Note: the PDK is modified. The flow below ran on IHP SG13G2 with a modified .lib file, in which the cells' delays, pin capacitances and power were randomly rescaled. The results are therefore not those of the original IHP SG13G2. The other PDK files (.lef, .gds, wire RC) are unchanged.

===== src/rtl/mio_pkg.sv =====
// Shared types and decode constants for the CPU memory/IO bus responder.
package mio_pkg;

    typedef enum logic [1:0] {
        StIdle,
        StWait,
        StResp
    } state_e;

    typedef enum logic [1:0] {
        TgtRam,
        TgtGpio,
        TgtCounter,
        TgtNone
    } target_e;

    // Region selects taken from addr[31:28]
    localparam logic [3:0] RegionRam     = 4'h0;
    localparam logic [3:0] RegionGpio    = 4'hE;
    localparam logic [3:0] RegionCounter = 4'hF;

endpackage


===== src/rtl/mio_addr_decode.sv =====
// Maps the top address nibble of a bus request to its target.
module mio_addr_decode
    import mio_pkg::*;
(
    input  logic [3:0] region_i,
    output logic [1:0] target_o
);

    always_comb begin
        target_o = TgtNone;
        unique case (region_i)
            RegionRam:     target_o = TgtRam;
            RegionGpio:    target_o = TgtGpio;
            RegionCounter: target_o = TgtCounter;
            default:       target_o = TgtNone;
        endcase
    end

endmodule


===== src/rtl/mio_bus_responder.sv =====
// Bus responder: latches a CPU request, waits WAIT_CYCLES, then completes it against
// block RAM, the GPIO output register or the free-running counter.
module mio_bus_responder
    import mio_pkg::*;
#(
    parameter int unsigned WAIT_CYCLES = 1,
    parameter int unsigned RAM_AW      = 10
) (
    input  logic              clk_i,
    input  logic              rst_i,
    input  logic              cpu_mio_i,
    input  logic              mem_w_i,
    input  logic [31:0]       addr_i,
    input  logic [31:0]       cpu_data_out_i,
    output logic [31:0]       cpu_data_in_o,
    output logic              mio_ready_o,
    output logic              ram_we_o,
    output logic [RAM_AW-1:0] ram_addr_o,
    output logic [31:0]       ram_din_o,
    input  logic [31:0]       ram_dout_i,
    output logic [31:0]       gpio_out_o,
    output logic [31:0]       counter_out_o
);

    state_e      state_q;
    logic [3:0]  wait_cnt_q;
    logic        mio_ready_q;
    logic        ram_we_q;
    logic [31:0] addr_q;
    logic [31:0] data_q;
    logic        mem_w_q;
    logic [31:0] gpio_q;
    logic [31:0] counter_q;
    logic [1:0]  target_raw;
    target_e     target;
    logic        unused_addr_bits;

    mio_addr_decode u_addr_decode (
        .region_i (addr_q[31:28]),
        .target_o (target_raw)
    );

    assign target           = target_e'(target_raw);
    assign unused_addr_bits = ^addr_q;

    always_ff @(posedge clk_i or posedge rst_i) begin
        if (rst_i) begin
            state_q     <= StIdle;
            wait_cnt_q  <= 4'd0;
            mio_ready_q <= 1'b0;
            ram_we_q    <= 1'b0;
            addr_q      <= 32'd0;
            data_q      <= 32'd0;
            mem_w_q     <= 1'b0;
        end else begin
            mio_ready_q <= 1'b0;
            ram_we_q    <= 1'b0;
            unique case (state_q)
                StIdle: begin
                    if (cpu_mio_i) begin
                        addr_q     <= addr_i;
                        data_q     <= cpu_data_out_i;
                        mem_w_q    <= mem_w_i;
                        wait_cnt_q <= 4'(WAIT_CYCLES);
                        state_q    <= StWait;
                    end
                end
                StWait: begin
                    wait_cnt_q <= wait_cnt_q - 4'd1;
                    // A dropped request aborts before any side effect is committed
                    if (!cpu_mio_i) begin
                        state_q <= StIdle;
                    end else if (wait_cnt_q <= 4'd1) begin
                        state_q     <= StResp;
                        mio_ready_q <= 1'b1;
                        ram_we_q    <= mem_w_q && (target == TgtRam);
                    end
                end
                StResp: begin
                    state_q <= StIdle;
                end
                default: begin
                    state_q <= StIdle;
                end
            endcase
        end
    end

    always_ff @(posedge clk_i or posedge rst_i) begin
        if (rst_i) begin
            gpio_q    <= 32'd0;
            counter_q <= 32'd0;
        end else begin
            if (state_q == StResp && mem_w_q && target == TgtGpio) begin
                gpio_q <= data_q;
            end
            // A bus write takes priority over the free-running increment
            if (state_q == StResp && mem_w_q && target == TgtCounter) begin
                counter_q <= data_q;
            end else begin
                counter_q <= counter_q + 32'd1;
            end
        end
    end

    always_comb begin
        cpu_data_in_o = 32'd0;
        if (state_q == StResp) begin
            unique case (target)
                TgtRam:     cpu_data_in_o = ram_dout_i;
                TgtGpio:    cpu_data_in_o = gpio_q;
                TgtCounter: cpu_data_in_o = counter_q;
                default:    cpu_data_in_o = 32'd0;
            endcase
        end
    end

    assign mio_ready_o   = mio_ready_q;
    assign ram_we_o      = ram_we_q;
    assign ram_addr_o    = addr_q[RAM_AW+1:2];
    assign ram_din_o     = (state_q != StIdle) ? data_q : 32'd0;
    assign gpio_out_o    = gpio_q;
    assign counter_out_o = counter_q;

endmodule

===== config.mk =====
export PLATFORM = ihp-sg13g2
export DESIGN_NAME = mio_bus_responder
export DESIGN_NICKNAME = d
export VERILOG_FILES = /design/src/rtl/mio_pkg.sv /design/src/rtl/mio_addr_decode.sv /design/src/rtl/mio_bus_responder.sv
export SDC_FILE = /design/constraint.sdc
export NUM_CORES = 1
export LEC_CHECK = 0
export BUFFER_PORTS_ARGS = -buffer_cell sg13g2_buf_1
export CAP_MARGIN = 20
export CORE_AREA = 25 25 206 209
export CTS_BUF_LIST = sg13g2_buf_2 sg13g2_buf_4 sg13g2_buf_8
export DETAILED_ROUTE_END_ITERATION = 10
export DIE_AREA = 0 0 231 234
export GPL_TIMING_DRIVEN = 0
export LIB_FILES = /design/modified/sg13g2_stdcell_typ_1p20V_25C.lib
export PLACE_DENSITY = 0.64
export SYNTH_ARGS = -nofsm -noshare
export SYNTH_HDL_FRONTEND = slang
export SYNTH_HIERARCHICAL = 1
export SYNTH_SLANG_ARGS = --single-unit

===== constraint.sdc =====
create_clock -name clk_i -period 6 [get_ports clk_i]
set_input_delay 0.6 -clock clk_i [delete_from_list [all_inputs] [get_ports clk_i]]
set_output_delay 0.6 -clock clk_i [all_outputs]
set_load 0.05 [all_outputs]

===== ihp-sg13g2_excerpts/config.mk =====
# Some lines of ihp-sg13g2/config.mk
# The design's config.mk overrides what is set with ?=.
export DONT_USE_CELLS += \
sg13g2_lgcp_1 \
sg13g2_sighold \
sg13g2_slgcp_1 \
sg13g2_dfrbp_2
export IO_PLACER_V ?= Metal2
export IO_PLACER_H ?= Metal3
export MIN_ROUTING_LAYER    ?= Metal2
export MAX_ROUTING_LAYER    ?= Metal5

===== ihp-sg13g2_excerpts/tech.lef =====
# Some lines of ihp-sg13g2/lef/sg13g2_tech.lef
LAYER Metal2
  TYPE ROUTING ;
  DIRECTION VERTICAL ;
  PITCH 0.48 ;
  WIDTH 0.20 ;
END Metal2
LAYER Metal3
  TYPE ROUTING ;
  DIRECTION HORIZONTAL ;
  PITCH 0.42 ;
  WIDTH 0.20 ;
END Metal3
LAYER Metal4
  TYPE ROUTING ;
  DIRECTION VERTICAL ;
  PITCH 0.48 ;
  WIDTH 0.20 ;
END Metal4
LAYER Metal5
  TYPE ROUTING ;
  DIRECTION HORIZONTAL ;
  PITCH 0.42 ;
  WIDTH 0.20 ;
END Metal5
# Some lines of ihp-sg13g2/lef/sg13g2_stdcell.lef
SITE CoreSite
  CLASS CORE ;
  SIZE 0.48 BY 3.78 ;
END CoreSite

===== ihp-sg13g2_excerpts/setRC.tcl =====
# Some lines of ihp-sg13g2/setRC.tcl
# kohm/um and pF/um, for estimates until the routed wires are extracted.
set_layer_rc -layer Metal2 -resistance 2.53519E-03 -capacitance 1.69121E-04
set_layer_rc -layer Metal3 -resistance 1.54329E-03 -capacitance 1.82832E-04
set_layer_rc -layer Metal4 -resistance 6.31424E-04 -capacitance 1.66454E-04
set_layer_rc -layer Metal5 -resistance 6.84051E-04 -capacitance 8.57431E-05
set_wire_rc -signal -resistance 2.07259E-03 -capacitance 1.73072E-04
set_wire_rc -clock -resistance 2.48603E-03 -capacitance 1.44812E-04

===== ihp-sg13g2_excerpts/modified/cells.lib =====
/* Modified .lib (not the original IHP SG13G2 values) */
/* An excerpt, not the whole library; the values are the modified ones that the flow read. It holds,
   for a selection of cell families, the type with the most instances after synthesis of the first
   run. It also covers part of the worst setup path after layout of the first run. Delay tables are
   given for some arcs of that path, cut to the rows and columns near its slews and loads. Where
   several tables fit an arc's edges, the slowest sets its delay; tables that set no delay on this
   path are left out. Further tables are examples, with their first few index points only.
   Everything else is left out. */
/* /design/modified/sg13g2_stdcell_typ_1p20V_25C.lib (modified) */
library (sg13g2_stdcell_typ_1p20V_25C) {
  delay_model : table_lookup;
  capacitive_load_unit (1,pf);
  leakage_power_unit : "1pW";
  time_unit : "1ns";
  voltage_unit : "1V";
  nom_voltage : 1.2;
  power_lut_template (POWER_7x7ds1) {
    variable_1 : input_transition_time;
    variable_2 : total_output_net_capacitance;
  }
  lu_table_template (TIMING_DELAY_7x7ds1) {
    variable_1 : input_net_transition;
    variable_2 : total_output_net_capacitance;
  }
  power_lut_template (passive_POWER_7x1ds1) {
    variable_1 : input_transition_time;
  }
  cell (sg13g2_a22oi_1) {
    area : 10.8486;
    cell_leakage_power : 186.079;
    pin (Y) {
      direction : "output";
      function : "!((A1*A2)+(B1*B2))";
      timing () {
        related_pin : "A2";
        timing_sense : negative_unate;
        timing_type : combinational;
        when : "(A1 * B1)";
        cell_fall (TIMING_DELAY_7x7ds1) {
          index_1 ("0.174, 0.3294");
          index_2 ("0.001, 0.0234");
          values ( \
            "0.106047, 0.228278", \
            "0.137449, 0.286069" \
          );
        }
      }
    }
    pin (A1) {
      direction : "input";
      capacitance : 0.00285532;
    }
    pin (A2) {
      direction : "input";
      capacitance : 0.00284803;
    }
    pin (B1) {
      direction : "input";
      capacitance : 0.00279484;
    }
    pin (B2) {
      direction : "input";
      capacitance : 0.00277416;
    }
  }
  cell (sg13g2_and4_1) {
    area : 14.5152;
    cell_leakage_power : 145.833;
    pin (X) {
      direction : "output";
      function : "(A*B*C*D)";
      timing () {
        related_pin : "A";
        timing_sense : positive_unate;
        timing_type : combinational;
        cell_rise (TIMING_DELAY_7x7ds1) {
          index_1 ("0.0186, 0.0966");
          index_2 ("0.001, 0.0234, 0.039");
          values ( \
            "0.13085, 0.226147, 0.278551", \
            "0.165439, 0.261525, 0.313835" \
          );
        }
      }
    }
    pin (A) {
      direction : "input";
      capacitance : 0.00244086;
    }
    pin (B) {
      direction : "input";
      capacitance : 0.00257066;
    }
    pin (C) {
      direction : "input";
      capacitance : 0.00256593;
    }
    pin (D) {
      direction : "input";
      capacitance : 0.00257412;
    }
  }
  cell (sg13g2_buf_1) {
    area : 7.2576;
    cell_leakage_power : 125.761;
    pin (X) {
      direction : "output";
      function : "A";
      timing () {
        related_pin : "A";
        timing_sense : positive_unate;
        timing_type : combinational;
        cell_rise (TIMING_DELAY_7x7ds1) {
          index_1 ("0.0966, 0.174, 0.3294");
          index_2 ("0.001, 0.0234, 0.039, 0.0648");
          values ( \
            "0.107037, 0.192504, 0.248809, 0.34145", \
            "0.133887, 0.220305, 0.276502, 0.3693", \
            "0.171451, 0.261488, 0.31758, 0.409958" \
          );
        }
      }
    }
    pin (A) {
      direction : "input";
      capacitance : 0.00208232;
    }
  }
  cell (sg13g2_buf_2) {
    area : 9.072;
    pin (X) {
      direction : "output";
      function : "A";
      timing () {
        related_pin : "A";
        timing_sense : positive_unate;
        timing_type : combinational;
        cell_fall (TIMING_DELAY_7x7ds1) {
          index_1 ("0.0186, 0.0966");
          index_2 ("0.001, 0.0468, 0.078, 0.1296");
          values ( \
            "0.0787515, 0.158113, 0.203441, 0.277589", \
            "0.125554, 0.206592, 0.25203, 0.326133" \
          );
        }
      }
    }
    pin (A) {
      direction : "input";
      capacitance : 0.00240972;
    }
  }
  cell (sg13g2_dfrbpq_1) {
    area : 48.9888;
    cell_leakage_power : 439.044;
    pin (Q) {
      direction : "output";
      function : "IQ";
      timing () {
        related_pin : "CLK";
        timing_sense : non_unate;
        timing_type : rising_edge;
        cell_fall (TIMING_DELAY_7x7ds1) {
          index_1 ("0.0186, 0.0966, 0.174");
          index_2 ("0.001, 0.0234");
          values ( \
            "0.231428, 0.313677", \
            "0.287841, 0.370279", \
            "0.325766, 0.40816" \
          );
        }
      }
    }
    pin (CLK) {
      direction : "input";
      capacitance : 0.00265889;
      internal_power () {
        rise_power (passive_POWER_7x1ds1) {
          index_1 ("0.0186, 0.0966");
          values ( \
            "0.0104945, 0.0101275" \
          );
        }
      }
    }
    pin (D) {
      direction : "input";
      capacitance : 0.00136284;
    }
    pin (RESET_B) {
      direction : "input";
      capacitance : 0.00488319;
    }
    ff (IQ,IQN) {
      clear : "RESET_B'";
      clocked_on : "CLK";
      next_state : "D";
    }
  }
  cell (sg13g2_inv_1) {
    area : 5.4432;
    cell_leakage_power : 43.4722;
    pin (Y) {
      direction : "output";
      function : "!(A)";
      timing () {
        related_pin : "A";
        timing_sense : negative_unate;
        timing_type : combinational;
        cell_rise (TIMING_DELAY_7x7ds1) {
          index_1 ("0.0186, 0.0966");
          index_2 ("0.001, 0.0234");
          values ( \
            "0.0224155, 0.0925376", \
            "0.0434184, 0.138843" \
          );
        }
      }
    }
    pin (A) {
      direction : "input";
      capacitance : 0.00295347;
    }
  }
  cell (sg13g2_mux2_1) {
    area : 18.144;
    cell_leakage_power : 315.314;
    pin (X) {
      direction : "output";
      function : "(!S*A0)+(S*A1)";
      timing () {
        related_pin : "A0";
        timing_sense : positive_unate;
        timing_type : combinational;
        cell_rise (TIMING_DELAY_7x7ds1) {
          index_1 ("0.0186, 0.0966");
          index_2 ("0.001, 0.0234");
          values ( \
            "0.13764, 0.260673", \
            "0.199511, 0.323124" \
          );
        }
      }
      internal_power () {
        related_pin : "S";
        rise_power (POWER_7x7ds1) {
          index_1 ("0.0186, 0.0966");
          index_2 ("0.001, 0.0234, 0.039");
          values ( \
            "0.0084414, 0.00879535, 0.00882093", \
            "0.00835645, 0.00869246, 0.00874677" \
          );
        }
      }
    }
    pin (A0) {
      direction : "input";
      capacitance : 0.00211322;
    }
    pin (A1) {
      direction : "input";
      capacitance : 0.0021923;
    }
    pin (S) {
      direction : "input";
      capacitance : 0.00383824;
    }
  }
  cell (sg13g2_nand2_1) {
    area : 7.2576;
    cell_leakage_power : 71.4961;
    pin (Y) {
      direction : "output";
      function : "!(A*B)";
      timing () {
        related_pin : "A";
        timing_sense : negative_unate;
        timing_type : combinational;
        cell_rise (TIMING_DELAY_7x7ds1) {
          index_1 ("0.0186, 0.0966");
          index_2 ("0.001, 0.0234, 0.039");
          values ( \
            "0.0379391, 0.145057, 0.21726", \
            "0.0729884, 0.216287, 0.291066" \
          );
        }
      }
    }
    pin (A) {
      direction : "input";
      capacitance : 0.00245304;
    }
    pin (B) {
      direction : "input";
      capacitance : 0.0025314;
    }
  }
  cell (sg13g2_nor2_1) {
    area : 7.2576;
    cell_leakage_power : 123.556;
    pin (Y) {
      direction : "output";
      function : "!(A+B)";
      timing () {
        related_pin : "B";
        timing_sense : negative_unate;
        timing_type : combinational;
        cell_rise (TIMING_DELAY_7x7ds1) {
          index_1 ("0.0186, 0.0966, 0.174");
          index_2 ("0.001, 0.0234");
          values ( \
            "0.0542289, 0.256863", \
            "0.089227, 0.310878", \
            "0.108132, 0.361767" \
          );
        }
      }
      internal_power () {
        related_pin : "B";
        rise_power (POWER_7x7ds1) {
          index_1 ("0.0186, 0.0966, 0.174");
          index_2 ("0.001, 0.0234");
          values ( \
            "0.00118087, 0.00140174", \
            "0.00113677, 0.00126783", \
            "0.00121823, 0.00125614" \
          );
        }
      }
    }
    pin (A) {
      direction : "input";
      capacitance : 0.00310149;
    }
    pin (B) {
      direction : "input";
      capacitance : 0.00297744;
    }
  }
  cell (sg13g2_nor2_2) {
    area : 10.8864;
    pin (Y) {
      direction : "output";
      function : "!(A+B)";
      timing () {
        related_pin : "B";
        timing_sense : negative_unate;
        timing_type : combinational;
        cell_rise (TIMING_DELAY_7x7ds1) {
          index_1 ("0.0186, 0.0966, 0.174, 0.3294");
          index_2 ("0.0234, 0.039");
          values ( \
            "0.151955, 0.221812", \
            "0.20386, 0.275285", \
            "0.247268, 0.32501", \
            "0.313645, 0.408031" \
          );
        }
      }
    }
    pin (A) {
      direction : "input";
      capacitance : 0.00591939;
    }
    pin (B) {
      direction : "input";
      capacitance : 0.00571641;
    }
  }
  cell (sg13g2_nor4_2) {
    area : 21.7728;
    pin (Y) {
      direction : "output";
      function : "!(A+B+C+D)";
      timing () {
        related_pin : "A";
        timing_sense : negative_unate;
        timing_type : combinational;
        cell_rise (TIMING_DELAY_7x7ds1) {
          index_1 ("0.0186, 0.0966");
          index_2 ("0.001, 0.0468, 0.078");
          values ( \
            "0.170142, 0.590754, 0.872856", \
            "0.20909, 0.630544, 0.913658" \
          );
        }
      }
    }
    pin (A) {
      direction : "input";
      capacitance : 0.00587406;
    }
    pin (B) {
      direction : "input";
      capacitance : 0.0058315;
    }
    pin (C) {
      direction : "input";
      capacitance : 0.0057855;
    }
    pin (D) {
      direction : "input";
      capacitance : 0.00564465;
    }
  }
  cell (sg13g2_o21ai_1) {
    area : 9.072;
    cell_leakage_power : 122.841;
    pin (Y) {
      direction : "output";
      function : "!((A1+A2)*B1)";
      timing () {
        related_pin : "A1";
        timing_sense : negative_unate;
        timing_type : combinational;
        cell_rise (TIMING_DELAY_7x7ds1) {
          index_1 ("0.0186, 0.0966, 0.174");
          index_2 ("0.001, 0.0234, 0.039");
          values ( \
            "0.0868939, 0.290715, 0.430279", \
            "0.123953, 0.332842, 0.472774", \
            "0.148049, 0.368895, 0.509339" \
          );
        }
      }
    }
    pin (A1) {
      direction : "input";
      capacitance : 0.00340527;
    }
    pin (A2) {
      direction : "input";
      capacitance : 0.00337401;
    }
    pin (B1) {
      direction : "input";
      capacitance : 0.00324173;
    }
  }
  cell (sg13g2_or4_1) {
    area : 14.5152;
    cell_leakage_power : 181.199;
    pin (X) {
      direction : "output";
      function : "(A+B+C+D)";
      timing () {
        related_pin : "A";
        timing_sense : positive_unate;
        timing_type : combinational;
        cell_rise (TIMING_DELAY_7x7ds1) {
          index_1 ("0.0186, 0.0966, 0.174");
          index_2 ("0.001, 0.0234, 0.039");
          values ( \
            "0.070252, 0.142679, 0.188631", \
            "0.115055, 0.187323, 0.233291", \
            "0.146015, 0.219567, 0.265367" \
          );
        }
      }
    }
    pin (A) {
      direction : "input";
      capacitance : 0.00282076;
    }
    pin (B) {
      direction : "input";
      capacitance : 0.00272189;
    }
    pin (C) {
      direction : "input";
      capacitance : 0.00268619;
    }
    pin (D) {
      direction : "input";
      capacitance : 0.0025967;
    }
  }
  cell (sg13g2_xnor2_1) {
    area : 14.5152;
    cell_leakage_power : 262.935;
    pin (Y) {
      direction : "output";
      function : "!(A^B)";
      timing () {
        related_pin : "A";
        timing_sense : non_unate;
        timing_type : combinational;
        cell_rise (TIMING_DELAY_7x7ds1) {
          index_1 ("0.0186, 0.0966");
          index_2 ("0.001, 0.0234, 0.039");
          values ( \
            "0.0647314, 0.221834, 0.328853", \
            "0.097506, 0.260114, 0.367566" \
          );
        }
      }
    }
    pin (A) {
      direction : "input";
      capacitance : 0.00410391;
    }
    pin (B) {
      direction : "input";
      capacitance : 0.00371447;
    }
  }
}

The following results are with the modified .lib, not the original.
# ---- After elaboration in Yosys (flattened, before gate mapping)
# Index checks and enable logic that the tools add are counted.
dict set report totals {
  register_bits 137
  latchBits 0
  mem_bits_rw 0
  rom_bits 0
  input_bits 100
  output_inout_bits 140
  elab_cells 49
  memories 0
}
dict set report classes {
  addsub 2
  multipliers 0
  n_div 0
  magnitude_cmp 1
  eq_ne 8
  n_shift 0
  muxes 17
  bitwise_logic 0
  n_reduce_logical 12
}
# operator n
set op_table {}
lappend op_table {{2-to-1 mux 32 bit} 3}
lappend op_table {{case mux 32 bit (3 select lines)} 1}
lappend op_table {{adder 32 x 1 -> 32 bit, second input constant} 1}
lappend op_table {{equality test 4 bit, second input constant} 2}
lappend op_table {{case mux 4 bit (2 select lines)} 1}
lappend op_table {{2-to-1 mux 1 bit} 6}
lappend op_table {{2-to-1 mux 2 bit} 3}
lappend op_table {{case mux 2 bit (3 select lines)} 1}
lappend op_table {{AND reduction 2 bit} 3}
lappend op_table {{equality test 2 x 1 -> 1 bit, second input constant} 2}
lappend op_table {{equality test 2 bit, second input constant} 2}
lappend op_table {{<= comparator 4 x 1 -> 1 bit, second input constant} 1}
lappend op_table {{logical AND 1 bit} 4}
lappend op_table {{zero test 2 bit} 2}
lappend op_table {{zero test 4 bit} 1}
lappend op_table {{2-to-1 mux 4 bit} 1}
lappend op_table {{case mux 2 bit (2 select lines)} 1}
lappend op_table {{nonzero test 2 bit} 2}
lappend op_table {{subtractor 4 x 1 -> 4 bit, second input constant} 1}
lappend op_table {{inequality test 3 bit, second input constant} 1}
lappend op_table {{inequality test 2 bit, second input constant} 1}

# ---- Logic depth before layout (Yosys ltp)
# Gate-level depths: netlist of the first run.
dict set report logic_depth {
  word_depth 7
  mapped_depth 9
  ltp_nobuf 7
}

# ---- Hierarchy
# Netlist of the first run, hierarchy kept.
# mod n_inst cells_per_inst area_per_inst_um2 seq_area_each_um2
set modules_own_cells {}
lappend modules_own_cells {mio_bus_responder 1 568 11242.5 5829.7}
lappend modules_own_cells {mio_addr_decode 1 6 67.1 0.0}

# ---- Worst setup path before layout of the first run
# Ideal clock, no wire load.
dict set report synth_timing {
  kind {reg2out}
  startpoint {register addr_q[29]}
  endpoint {output port cpu_data_in_o[15]}
  arrival_ns 1.857
  required_ns 5.400
  setup_slack_ns 3.543
  stages_incl_launch_ff 8
  n_path_buf 2
  path_cell_list {dfrbpq_1 nor4_2 a21oi_1 buf_2 buf_1 mux2_1 a22oi_1 nor2_1}
}
dict set report synth_via {
  elab_chain_cells 5
  word_cells_on_any_way 9
  cone_classes {4 x eq/ne; 3 x mux; 2 x reduce/logical}
}
# item line_no
set synth_rtl {}
lappend synth_rtl {{start, declared} mio_bus_responder.sv:29} ;# logic [31:0] addr_q;
lappend synth_rtl {{start signal, assigned} mio_bus_responder.sv:61} ;# addr_q <= addr_i;
lappend synth_rtl {{equality test 4 bit / zero test 4 bit (equally long branches)} mio_addr_decode.sv:11} ;# unique case (region_i)
lappend synth_rtl {{case mux 2 bit (3 select lines) *} mio_addr_decode.sv:11}
lappend synth_rtl {{via target[0]} mio_bus_responder.sv:35} ;# target_e target;
lappend synth_rtl {{equality test 2 bit (tied with other cells)} mio_bus_responder.sv:109} ;# unique case (target)
lappend synth_rtl {{case mux 32 bit (3 select lines) *} mio_bus_responder.sv:109}
lappend synth_rtl {{2-to-1 mux 32 bit *} mio_bus_responder.sv:108} ;# if (state_q == StResp) begin
lappend synth_rtl {{end, declared} mio_bus_responder.sv:15} ;# output logic [31:0] cpu_data_in_o,
# Mark *: on every way through the listed nets, which the timed path passes. The rest lies on a longest branch.

# ---- Worst setup path after layout of the first run
dict set report layout_timing {
  startpoint {register addr_q[29]}
  endpoint {output port cpu_data_in_o[12]}
}
# Same word-level chain as after synthesis.

# ---- Cells and area after synthesis of the first run, for the excerpt's cell types
# cell_type n area_um2
set synth_cell_usage {}
lappend synth_cell_usage {dfrbpq_1 119 5829.7}
lappend synth_cell_usage {mux2_1 111 2014.0}
lappend synth_cell_usage {nor2_1 69 500.8}
lappend synth_cell_usage {a22oi_1 35 379.7}
lappend synth_cell_usage {buf_1 27 196.0}
lappend synth_cell_usage {xnor2_1 18 261.3}
lappend synth_cell_usage {nand2_1 16 116.1}
lappend synth_cell_usage {buf_2 12 108.9}
lappend synth_cell_usage {and4_1 10 145.2}
lappend synth_cell_usage {inv_1 9 49.0}
lappend synth_cell_usage {o21ai_1 5 45.4}
lappend synth_cell_usage {nor4_2 4 87.1}
lappend synth_cell_usage {nor2_2 2 21.8}
lappend synth_cell_usage {or4_1 1 14.5}
lappend synth_cell_usage {{types not in the excerpt (17)} 136 1540.4}
lappend synth_cell_usage {{all cells} 574 11309.6}

# ---- Slew, load and delay along the final worst setup path of the first run
# With extracted wires. A load is pins plus wire; the timer also models wire resistance, so a delay can differ from the table's value at that load.
dict set report layout_launch {
  kind {reg2out}
  launch_clock_arrival_ns 0.3907
}
# cell_type pins edges input_wire_delay_ns input_transition_ns output_load_pF cell_delay_ns t_out_ns
set layout_path_arcs {}
lappend layout_path_arcs {dfrbpq_1 {CLK -> Q} {rise -> fall} 0.0000 0.0285 0.0179 0.3007 0.6913}
lappend layout_path_arcs {nor4_2 {A -> Y} {fall -> rise} 0.0001 0.0942 0.0068 0.2608 0.9523}
lappend layout_path_arcs {a21oi_1 {B1 -> Y} {rise -> fall} 0.0001 0.1863 0.0032 0.0717 1.0240}
lappend layout_path_arcs {buf_2 {A -> X} {fall -> fall} 0.0000 0.0632 0.0604 0.2045 1.2286}
lappend layout_path_arcs {nor2_2 {B -> Y} {fall -> rise} 0.0021 0.1308 0.0370 0.2874 1.5181}
lappend layout_path_arcs {buf_1 {A -> X} {rise -> rise} 0.0002 0.2675 0.0218 0.2382 1.7566}
lappend layout_path_arcs {buf_1 {A -> X} {rise -> rise} 0.0004 0.1272 0.0521 0.3060 2.0629}
lappend layout_path_arcs {a22oi_1 {A2 -> Y} {rise -> fall} 0.0003 0.2794 0.0044 0.1486 2.2118}
lappend layout_path_arcs {nor2_1 {B -> Y} {fall -> rise} 0.0000 0.1089 0.0065 0.1480 2.3598}
lappend layout_path_arcs {buf_1 {A -> X} {rise -> rise} 0.0001 0.1373 0.0596 0.3364 2.6963}
dict set report layout_capture {
  arrival_ns 2.6981
  required_ns 5.4000
  setup_slack_ns 2.7019
}

The following results are with the modified .lib, not the original.
==> results of run 1 <==
flip-flops by register name, summed over array words and instances, names as in the netlist:
name,cells
gpio_out_o,32
counter_out_o,32
data_q,32
state_q,2
wait_cnt_q,4
addr_q,14
mem_w_q,1
mio_ready_o,1
ram_we_o,1
critical path, cell delays in order, from the launching register on:
cell and delay [ns]:
dfrbpq_1 0.30, nor4_2 0.26, a21oi_1 0.07, buf_2 0.20, nor2_2 0.29, buf_1 0.24, buf_1 0.31, a22oi_1 0.15
nor2_1 0.15, buf_1 0.34
per-stage QoR:
step	power (mW)	setup slack (ns)	utilization	hold slack, ns	area, µm²
6_report	3.39	2.70	0.442	0.468	14500
5_1_grt	3.55	2.44	0.442	0.479	14500
4_1_cts	3.42	2.66	0.442	0.468	14500
3_5_place_dp	2.59	3.09	0.406	0.455	13300
3_3_place_gp	2.56	1.73	0.394	0.450	12900
2_1_floorplan	2.25	2.77	-	0.418	11300
kinds of logic after synthesis:
| kind of cell | after synthesis | synth area share |
|---|---|---|
| multiplexers | 111 | 0.178 |
| flip-flops | 119 | 0.515 |
| buffers and inverters | 70 | 0.0658 |
| XOR/XNOR | 31 | 0.0398 |
| AO/OA/AOI/OAI | 74 | 0.0649 |
| AND/OR/NAND/NOR | 169 | 0.136 |
where the power goes:
part,internal (mW),switching [mW]
sequential,1.35,0.155
clock,0.550,0.273
combinational,0.353,0.703
synthesized netlist by cell type (6+ instances only):
| cell | n |
|---|---|
| nand2_1 | 16 |
| xnor2_1 | 18 |
| nand3_1 | 6 |
| buf_1 | 27 |
| a21oi_1 | 34 |
| nor2b_1 | 34 |
| and4_1 | 10 |
| buf_2 | 12 |
| dfrbpq_1 | 119 |
| nor2_1 | 69 |
| mux2_1 | 111 |
| inv_1 | 9 |
| nor3_1 | 6 |
| buf_4 | 11 |
| xor2_1 | 13 |
| a22oi_1 | 35 |
| nand4_1 | 11 |
| buf_8 | 9 |
cell usage in the layout (no fill, tap or decap), drive strengths merged:
cell and instances:
nand2 17, buf 380, xnor2 18, nand4 11, nand2b 1, a22oi 35
nor4 5, o21ai 5, dfrbpq 119, nor2 71, nor2b 34, or4 1
inv 20, and3 2, or2 1, a21oi 34, mux2 111, and4 10
nand3 6, xor2 13, nor3 8, and2 2
final cells by class:
cell class,instances,area [µm²]
Multi-Input combinational cell,385,4740
Clock buffer,49,1160
Buffer,59,677
Inverter,11,67.1
Fill cell,2018,18300
Clock inverter,9,49.0
Timing Repair Buffer,272,1970
Sequential cell,119,5830
per-layer routing:
| layer | up-vias | track usage | wire length, µm |
|---|---|---|---|
| Metal3 | 49 | 0.134 | 15300 |
| Metal2 | 2399 | 0.181 | 16300 |
| Metal5 | - | 0 | 0 |
| Metal4 | 0 | 0 | 322 |
| Metal1 | 2745 | - | - |
final timing paths:
check / end / cells after the start
min in group asynchronous: gpio_out_o[2]$_DFFE_PP0P_ / 4
hold / removal: wait_cnt_q[3]$_DFFE_PP0P_ / 2
hold reg to reg: wait_cnt_q[3]$_DFFE_PP0P_ / 2
setup / recovery: cpu_data_in_o[12] / 9
max in group asynchronous: counter_out_o[23]$_DFF_PP0_ / 6
setup reg to reg: gpio_out_o[4]$_DFFE_PP0P_ / 8
==> summary.md, run 1 <==
| Metric | Value |
|---|---|
| Hold_buf cts | 0 |
| Total core area | 0.0327 mm² |
| Tcrit/Tclk final | 0.550 |
| Max Clock Freq | 303 MHz |
| Max-fanout violation count | 1 |
| Mapped cell area | 0.0113 mm² |
| Final setup viols | 0 |
| Commonest register cell after synthesis | dfrbpq_1 |
| Clock sink total | 119 |
| Drt first pass iters | 4 |
| Area growth from synthesis to layout | 28.1% |
| Tightest Pin Transition | 0.758 ns |
| Total setup buffers inserted after CTS | 0 |
| RR Startpoint | addr_q[29]$_DFFE_PP0P_ |
| Hold Startpoint | wait_cnt_q[3]$_DFFE_PP0P_ |
| Post-placement cell count | 846 |
| Critical Path Start Type | register |
| Relative slew slack | 0.698 |
| CP arrival | 2.70 ns |
| RSZ-0062 raised after global routing | no |
| Reg2reg setup slack | 3.11 ns |
| Yosys reg bits | 119 |
| ANT cells | 0 |
| Final Skew | 0.00668 ns |
| Worst EP required | 5.40 ns |
| GP Congestion | 0.559 |
| Num CTS Buffers | 49 |
| Reg clk slew, reported paths | 0.03 ns |
| Synth top area share | 0.515 |
| Initial DRC Count | 221 |
| Share of layout cells above drive strength 1 | 0.102 |
| Worst skew pair latency | 0.40 ns |
| Worst Hold Class | reg2reg |
| Largest net degree at the start of global routing | 17 |
| Max-Cap Viols | 0 |
| Leakage | 1510 nW |
| Cell Rows | 48 |
| Largest cells by area after synthesis | dfrbpq_1, mux2_1, nor2_1 |
| Syn Area/Cell | 19.7 µm² |
| Via density per instance | 5.74 |
| Final Max Slew Viols | 0 |
| I/O pin count | 240 |
| CP endpoint kind | output pin |
| Total GRT Usage | 0.0776 |
| Total routed wirelength | 31.9 mm |
| Nets | 997 |
| Failing checks | max-fanout violations |
| CP Launch Point | addr_q[29]$_DFFE_PP0P_ |
| Setup Crit Path Kind | reg2out |
| Vias | 5193 |
| Power Density | 234 mW/mm² |
| CTS H-tree lvls | 5 |
| Setup TNS | 0 ns |
| Synth warn | 4 |
| Clk root buf | buf_8 |
| Initial antenna violation count | 0 |
| Per-cell routed wire length | 35.3 µm |
| First-pass GRT wire length | 45.9 mm |
| DP HPWL | 26.0 mm |
| Max VDD drop | 4500 µV |
| CTS tree | done |
| Post-Layout Cell Count | 904 |
| Outcome | finished, violations left |
| Die area | 0.0541 mm² |
| Die span in x | 231 µm |
| Die Height | 234 µm |
| Seq/Total Area, Yosys | 0.515 |
| Vias in the first global route | 5635 |
| Post-CTS sizing | 0 |
| Synthesized Nets | 674 |
| Final Critical Period | 3.30 ns |
| DRT antenna net count | 0 |
| Global route overflow | 0 |
| Area leader, netlist | dfrbpq_1 |
| Yosys cell types | 31 |
| Drt drc | 0 |
| Endpoints failing hold | 0 |
| Port Buffers | 221 |
| Initial Util | 0.345 |
| Mapped Cells | 574 |
| CTS max path bufs | 3 |
| Num tapcells | 0 |
| Worst-path maximum fanout | 8 |
Note: power is estimated with default switching activity, not from simulation.
==> run 2: changes to the inputs <==
==> constraint.sdc (replaced) <==
create_clock -name clk_i -period 3.1 [get_ports clk_i]
set_input_delay 0.31 -clock clk_i [delete_from_list [all_inputs] [get_ports clk_i]]
set_output_delay 0.31 -clock clk_i [all_outputs]
set_load 0.05 [all_outputs]
The following results are with the modified .lib, not the original.
==> run 2 against run 1 <==
Against the previous run: the flow still finishes with violations (max-fanout violations); flip-flop and latch count unchanged; non-clock buffer count up 1; clock skew about the same; utilization is essentially flat; register-to-register slack got worse by 2.9 ns; routed wire length barely moved; first-iteration DRC count up 11%; sequential share of layout area about the same; combinational power grew 93%; clock power increased by 93%; total power increased by 94%; final cell count up 0.11%; highest routed layer unchanged.
==> summary.md, run 2 (synthesized netlist as in run 1, its figures left out) <==
| Metric | Value |
|---|---|
| RR Startpoint | addr_q[29]$_DFFE_PP0P_ |
| DRT antenna net count | 0 (unchanged) |
| Clk root buf | buf_8 |
| Reg2Reg Capture Point | gpio_out_o[4]$_DFFE_PP0P_ |
| Design area | 0.0145 mm² (about the same) |
| Relative slew slack | 0.706 (+0.00868) |
| Largest net degree at the start of global routing | 17 (unchanged) |
| Nets | 998 (+0.10%) |
| Area after DPL | 0.0133 mm² (unchanged) |
| P_int | 4.37 mW (+94%) |
| Metal3 routed WL | 15.3 mm (about the same) |
| Clk pwr share | 0.243 (about the same) |
| Reg2reg setup slack | 0.23 ns (-2.88 ns) |
| Share of layout cells above drive strength 1 | 0.105 (+0.00320) |
| Total core area | 0.0327 mm² (unchanged) |
| Worst Hold Class | in2reg |
| DP HPWL | 26.0 mm (unchanged) |
| Total routed wirelength | 31.9 mm (about the same) |
| Comb power frac | 0.312 (about the same) |
| Seq pwr share | 0.445 (about the same) |
| Max Clock Freq | 344 MHz |
| CTS H-tree lvls | 5 (unchanged) |
| Global route overflow | 0 (unchanged) |
| Vias | 5192 (-0.019%) |
| Max VDD drop | 8700 µV (+94%) |
| Most frequent CP cell | buf_1 |
| Fin Hold WS | 0.219 ns (-0.249 ns) |
| Cell Rows | 48 (unchanged) |
| Initial antenna violation count | 0 (unchanged) |
| Layout Utilization | 0.443 (about the same) |
| Most common cell after layout, fill and taps aside | buf_1 |
| Total GRT Usage | 0.0776 (unchanged) |
| CP max stage cell | buf_1 |
| CTS max path bufs | 3 (unchanged) |
| Num CTS Buffers | 49 (unchanged) |
| Clock sink total | 119 (unchanged) |
| Net Switching | 2.19 mW (+93%) |
| Tightest Pin Transition | 0.736 ns (-0.0218 ns) |
| Critical Path Sink | cpu_data_in_o[7] |
| First-pass GRT wire length | 45.9 mm (unchanged) |
| Area growth from synthesis to layout | 28.2% (about the same) |
| Most frequent cells in the layout | buf_1, dfrbpq_1, mux2_1 |
| WL Metal4 | 387 µm (+20%) |
| Reg2reg path depth | 8 (unchanged) |
| Die span in x | 231 µm (unchanged) |
| Num tapcells | 0 (unchanged) |
| CP Launch Point | addr_q[29]$_DFFE_PP0P_ |
| Final Critical Period | 2.90 ns |
| Tot Pwr | 6.56 mW (+94%) |
| Endpoints failing hold | 0 (unchanged) |
| Per-cell routed wire length | 35.3 µm (-0.14%) |
| I/O pin count | 240 (unchanged) |
| Power Density | 453 mW/mm² (+93%) |
| Setup TNS | 0 ns (unchanged) |
| DRT Metal2 WL | 16.3 mm (-0.43%) |
| Drt first pass iters | 4 (unchanged) |
| Die area | 0.0541 mm² (unchanged) |
| Via density per instance | 5.74 (-0.13%) |
| Cells along the critical path | nor4_2 > a21oi_1 > buf_2 > nor2_2 > buf_2 > buf_1 > buf_1 > a22oi_1 > nor2_1 > buf_1 |
| CP arrival | 2.59 ns (-0.11 ns) |
| Final setup viols | 0 (unchanged) |
| Failing checks | max-fanout violations |
| Worst-path maximum fanout | 8 (unchanged) |
| Initial DRC Count | 246 (+11%) |
| Final Skew | 0.00631 ns (-0.000366 ns) |
| Reg clk slew, reported paths | 0.03 ns (about the same) |
| Worst EP required | 2.79 ns (-2.61 ns) |
| CTS tree | done |
| Die Height | 234 µm (unchanged) |
| Port Buffers | 221 (unchanged) |
| Max-fanout violation count | 1 (unchanged) |
| Initial Util | 0.345 (unchanged) |
| Leakage | 1510 nW (about the same) |
| Final Max Slew Viols | 0 (unchanged) |
| CP endpoint kind | output pin |
| Critical Path Start Type | register |
| ANT cells | 0 (unchanged) |
| Tcrit/Tclk final | 0.937 |
| Setup Crit Path Kind | reg2out |
| GP Congestion | 0.559 (unchanged) |
| Outcome | finished, violations left |
| Worst skew pair latency | 0.40 ns (about the same) |
| Sw Ratio | 0.333 (about the same) |
| Max-Cap Viols | 0 (unchanged) |
| Vias in the first global route | 5635 (unchanged) |
| Drt drc | 0 (unchanged) |
| Crit path largest cell delay | 0.32 ns (-0.02 ns) |
-- run 2: changes by cell type in the layout (fill, tap and decap cells not counted) --
cell and delta:
buf_2 +3, buf_1 -2
-- run 2: worst max-delay path: cells and delay by family (launching register included) --
family / cells / cell delay, ns
and+or+nand+nor: 3 / 0.57
buffers and inverters: 5 / 1.14
DFF: 1 / 0.30
AOI/OAI and AO/OA: 2 / 0.20
-- run 2: through the flow --
| step | std cells | worst slack [ns] |
|---|---|---|
| 5_1_grt | 905 | -0.0000255 |
| 3_3_place_gp | 795 | -0.879 |
| 6_report | 905 | 0.195 |
| 3_5_place_dp | 846 | 0.215 |
| 4_1_cts | 904 | 0.0455 |
| 2_1_floorplan | 574 | 0.162 |
-- run 2: layer usage --
metal | global-route usage | vias to the layer above | part of all wire
Metal1 | - | 2750 | -
Metal2 | 0.181 | 2390 | 0.51
Metal3 | 0.134 | 52 | 0.48
Metal4 | 0 | 0 | 0.012
Metal5 | 0 | - | 0
-- run 2: repair_timing --
action / CTS / global route
setup endpoints to repair: 0 / 16
setup buffers: 0 / 1
hold buffers: 0 / 0
gates resized for setup: 0 / 2
-- run 2: power groups by stage --
stage	combinational, mW	sequential (mW)	clock [mW]
6_report	2.05	2.92	1.59
5_1_grt	2.20	2.98	1.69
4_1_cts	2.07	2.93	1.61
3_5_place_dp	2.06	2.94	0
3_3_place_gp	1.99	2.95	0
2_1_floorplan	1.23	3.13	0
-- run 2: area by class of cell --
cell class	count	area, µm²
clock inverter	9	49.0
buffer	59	677
multi-input combinational	385	4740
sequential	119	5830
timing repair buffer	273	1990
clock buffer	49	1160
inverter	11	67.1
fill	2017	18200
-- run 2: worst min path at each step --
stage	from	endpoint	slack [ns]	cells past startpoint
after floorplan	wait_cnt_q[3]$_DFFE_PP0P_	wait_cnt_q[3]$_DFFE_PP0P_	0.42	2
after global placement	wait_cnt_q[3]$_DFFE_PP0P_	wait_cnt_q[3]$_DFFE_PP0P_	0.45	2
after CTS	addr_i[31]	addr_q[31]$_DFFE_PP0P_	0.19	2
after detailed placement	wait_cnt_q[3]$_DFFE_PP0P_	wait_cnt_q[3]$_DFFE_PP0P_	0.46	2
final	addr_i[31]	addr_q[31]$_DFFE_PP0P_	0.22	2
after global routing	addr_i[2]	addr_q[2]$_DFFE_PP0P_	0.19	2
==> run 3: changes to the inputs <==
--- a/config.mk
+++ b/config.mk
@@ -7,13 +7,13 @@
 export LEC_CHECK = 0
 export BUFFER_PORTS_ARGS = -buffer_cell sg13g2_buf_1
 export CAP_MARGIN = 20
-export CORE_AREA = 25 25 206 209
+export CORE_AREA = 25 25 173 176
 export CTS_BUF_LIST = sg13g2_buf_2 sg13g2_buf_4 sg13g2_buf_8
 export DETAILED_ROUTE_END_ITERATION = 10
-export DIE_AREA = 0 0 231 234
+export DIE_AREA = 0 0 198 201
 export GPL_TIMING_DRIVEN = 0
 export LIB_FILES = /design/modified/sg13g2_stdcell_typ_1p20V_25C.lib
-export PLACE_DENSITY = 0.64
+export PLACE_DENSITY = 0.88
 export SYNTH_ARGS = -nofsm -noshare
 export SYNTH_HDL_FRONTEND = slang
 export SYNTH_HIERARCHICAL = 1
The following results are with the modified .lib, not the original.
==> run 3 against run 2 <==
Against the previous run: the flow still finishes with violations (max-fanout violations); largest power group unchanged; critical path depth is 1 lower; setup slack improved by 0.022 ns; clock-buffer cell count unchanged; global-route usage increased by 2.3 points; utilization is 22 points higher.
==> summary.md, run 3 (synthesized netlist as in run 1, its figures left out) <==
| Metric | Value |
|---|---|
| Relative slew slack | 0.748 (+0.0420) |
| Die area | 0.0398 mm² (-26%) |
| CTS tree | done |
| Reg clk slew, reported paths | 0.03 ns (about the same) |
| Worst skew pair latency | 0.39 ns (about the same) |
| Endpoints failing hold | 0 (unchanged) |
| Initial DRC Count | 264 (+7.3%) |
| Max Clock Freq | 347 MHz (+0.78%) |
| Setup Crit Path Kind | reg2out |
| Port Buffers | 221 (unchanged) |
| Outcome | finished, violations left |
| Final Critical Period | 2.88 ns (-0.0224 ns) |
| Most frequent cells in the layout | buf_1, dfrbpq_1, mux2_1 |
| FILL cells | 979 (-51%) |
| Final Skew | 0.00653 ns (+0.000214 ns) |
| CP endpoint kind | output pin |
| CTS H-tree lvls | 5 (unchanged) |
| CP Launch Point | addr_q[29]$_DFFE_PP0P_ |
| Cell Rows | 39 (-19%) |
| Worst EP required | 2.79 ns (about the same) |
| Num CTS Buffers | 49 (unchanged) |
| Final Max Slew Viols | 0 (unchanged) |
| Initial Util | 0.521 (+0.175) |
| Final setup viols | 0 (unchanged) |
| Setup TNS | 0 ns (unchanged) |
| Tcrit/Tclk final | 0.930 (-0.00721) |
| Via density per instance | 5.88 (+2.5%) |
| Worst Hold Class | in2reg |
| DP HPWL | 23.8 mm (-8.7%) |
| Largest net degree at the start of global routing | 17 (unchanged) |
| Clk root buf | buf_8 |
| Total core area | 0.0217 mm² (-34%) |
| Total routed wirelength | 29.6 mm (-7.3%) |
| Hold Startpoint | addr_i[3] |
| Num tapcells | 0 (unchanged) |
| First-pass GRT wire length | 44.0 mm (-4.1%) |
| Layout Utilization | 0.667 (+0.224) |
| Hold_buf cts | 0 (unchanged) |
| Worst-path maximum fanout | 8 (unchanged) |
| Max-Cap Viols | 0 (unchanged) |
| CP arrival | 2.57 ns (-0.02 ns) |
| Failing checks | max-fanout violations |
| Most common cell after layout, fill and taps aside | buf_1 |
| Share of layout cells above drive strength 1 | 0.106 (+0.00122) |
| Global route overflow | 0 (unchanged) |
| Critical Path Start Type | register |
| GP Congestion | 0.596 (+6.6%) |
| Drt drc | 0 (unchanged) |
| Tot Pwr | 6.56 mW (-0.12%) |
| Die span in x | 198 µm (-14%) |
| Vias | 5318 (+2.4%) |
| Per-cell routed wire length | 32.7 µm (-7.2%) |
| Vias in the first global route | 5734 (+1.8%) |
| ANT cells | 0 (unchanged) |
| Area after DPL | 0.0133 mm² (unchanged) |
| Max VDD drop | 6030 µV (-31%) |
| Die Height | 201 µm (-14%) |
| RR Startpoint | addr_q[29]$_DFFE_PP0P_ |
| Total GRT Usage | 0.100 (+0.0225) |
| RSZ-0062 raised after global routing | no |
| Design area | 0.0145 mm² (about the same) |
| Tightest Pin Transition | 0.631 ns (-0.105 ns) |
| Drt first pass iters | 5 (+1) |
| Power Density | 452 mW/mm² (about the same) |
| DRT antenna net count | 0 (unchanged) |
| Leakage | 688 nW (-55%) |
| Nets | 997 (-0.10%) |
| I/O pin count | 240 (unchanged) |
| Initial antenna violation count | 0 (unchanged) |
| Max-fanout violation count | 1 (unchanged) |
| Area growth from synthesis to layout | 28.2% (about the same) |
| CTS max path bufs | 3 (unchanged) |
| Clock sink total | 119 (unchanged) |
run 3: cell types whose count changed in the layout (fill, tap and decap cells not counted), sizes merged:
cell | before | now
buf | 381 | 380
run 3: report_power, final:
part | switching, mW | internal [mW]
combinational | 1.36 | 0.685
clock | 0.525 | 1.06
sequential | 0.299 | 2.62
total | 2.18 | 4.37
run 3: path summary, 6_finish.rpt:
check / slack [ns] / cells after the start / to
worst min-delay path: 0.23 / 2 / addr_q[3]$_DFFE_PP0P_
worst max register to register: 0.35 / 8 / gpio_out_o[2]$_DFFE_PP0P_
max in group asynchronous: 1.80 / 5 / data_q[4]$_DFFE_PP0P_
worst min register to register: 0.47 / 2 / wait_cnt_q[3]$_DFFE_PP0P_
worst max-delay path: 0.22 / 9 / cpu_data_in_o[28]
min in group asynchronous: 0.51 / 3 / data_q[19]$_DFFE_PP0P_
run 3: routing by layer:
layer   vias to the layer above  track usage  wire (µm)
Metal3                      144        0.168      14000
Metal4                        0     0.000567        987
Metal5                        -            0          0
Metal1                     2740            -          -
Metal2                     2434        0.240      14600
run 3: worst max-delay path, cell delays in order, from the launching register on:
cell      delay [ns]
dfrbpq_1        0.32
nor4_2          0.27
a21oi_1         0.07
buf_2           0.18
buf_1           0.19
buf_1           0.28
mux2_1          0.35
a22oi_1         0.08
nor2_1          0.13
buf_1           0.31
run 3: layout make-up:
| class | count | area (µm²) | area share |
|---|---|---|---|
| plain buffers | 59 | 677 | 0.0467 |
| repair buffers | 272 | 1980 | 0.137 |
| inverters | 11 | 67.1 | 0.00463 |
| clock buffers | 49 | 1160 | 0.0797 |
| flip-flops and latches | 119 | 5830 | 0.402 |
| multi-input cells | 385 | 4740 | 0.327 |
| clock inverters | 9 | 49.0 | 0.00338 |
run 3: metrics by stage:
stage               hold slack [ns]  setup slack, ns  instances
floorplan                     0.418            0.162        574
global placement              0.448           -0.764        795
detailed placement            0.457            0.378        846
CTS                           0.208            0.148        904
global route                  0.178          0.00423        904
finish                        0.228            0.218        904
run 3: repair_timing:
action,in CTS,in global routing
setup endpoints to repair,0,13
gates resized for setup,0,4
setup buffers,0,0
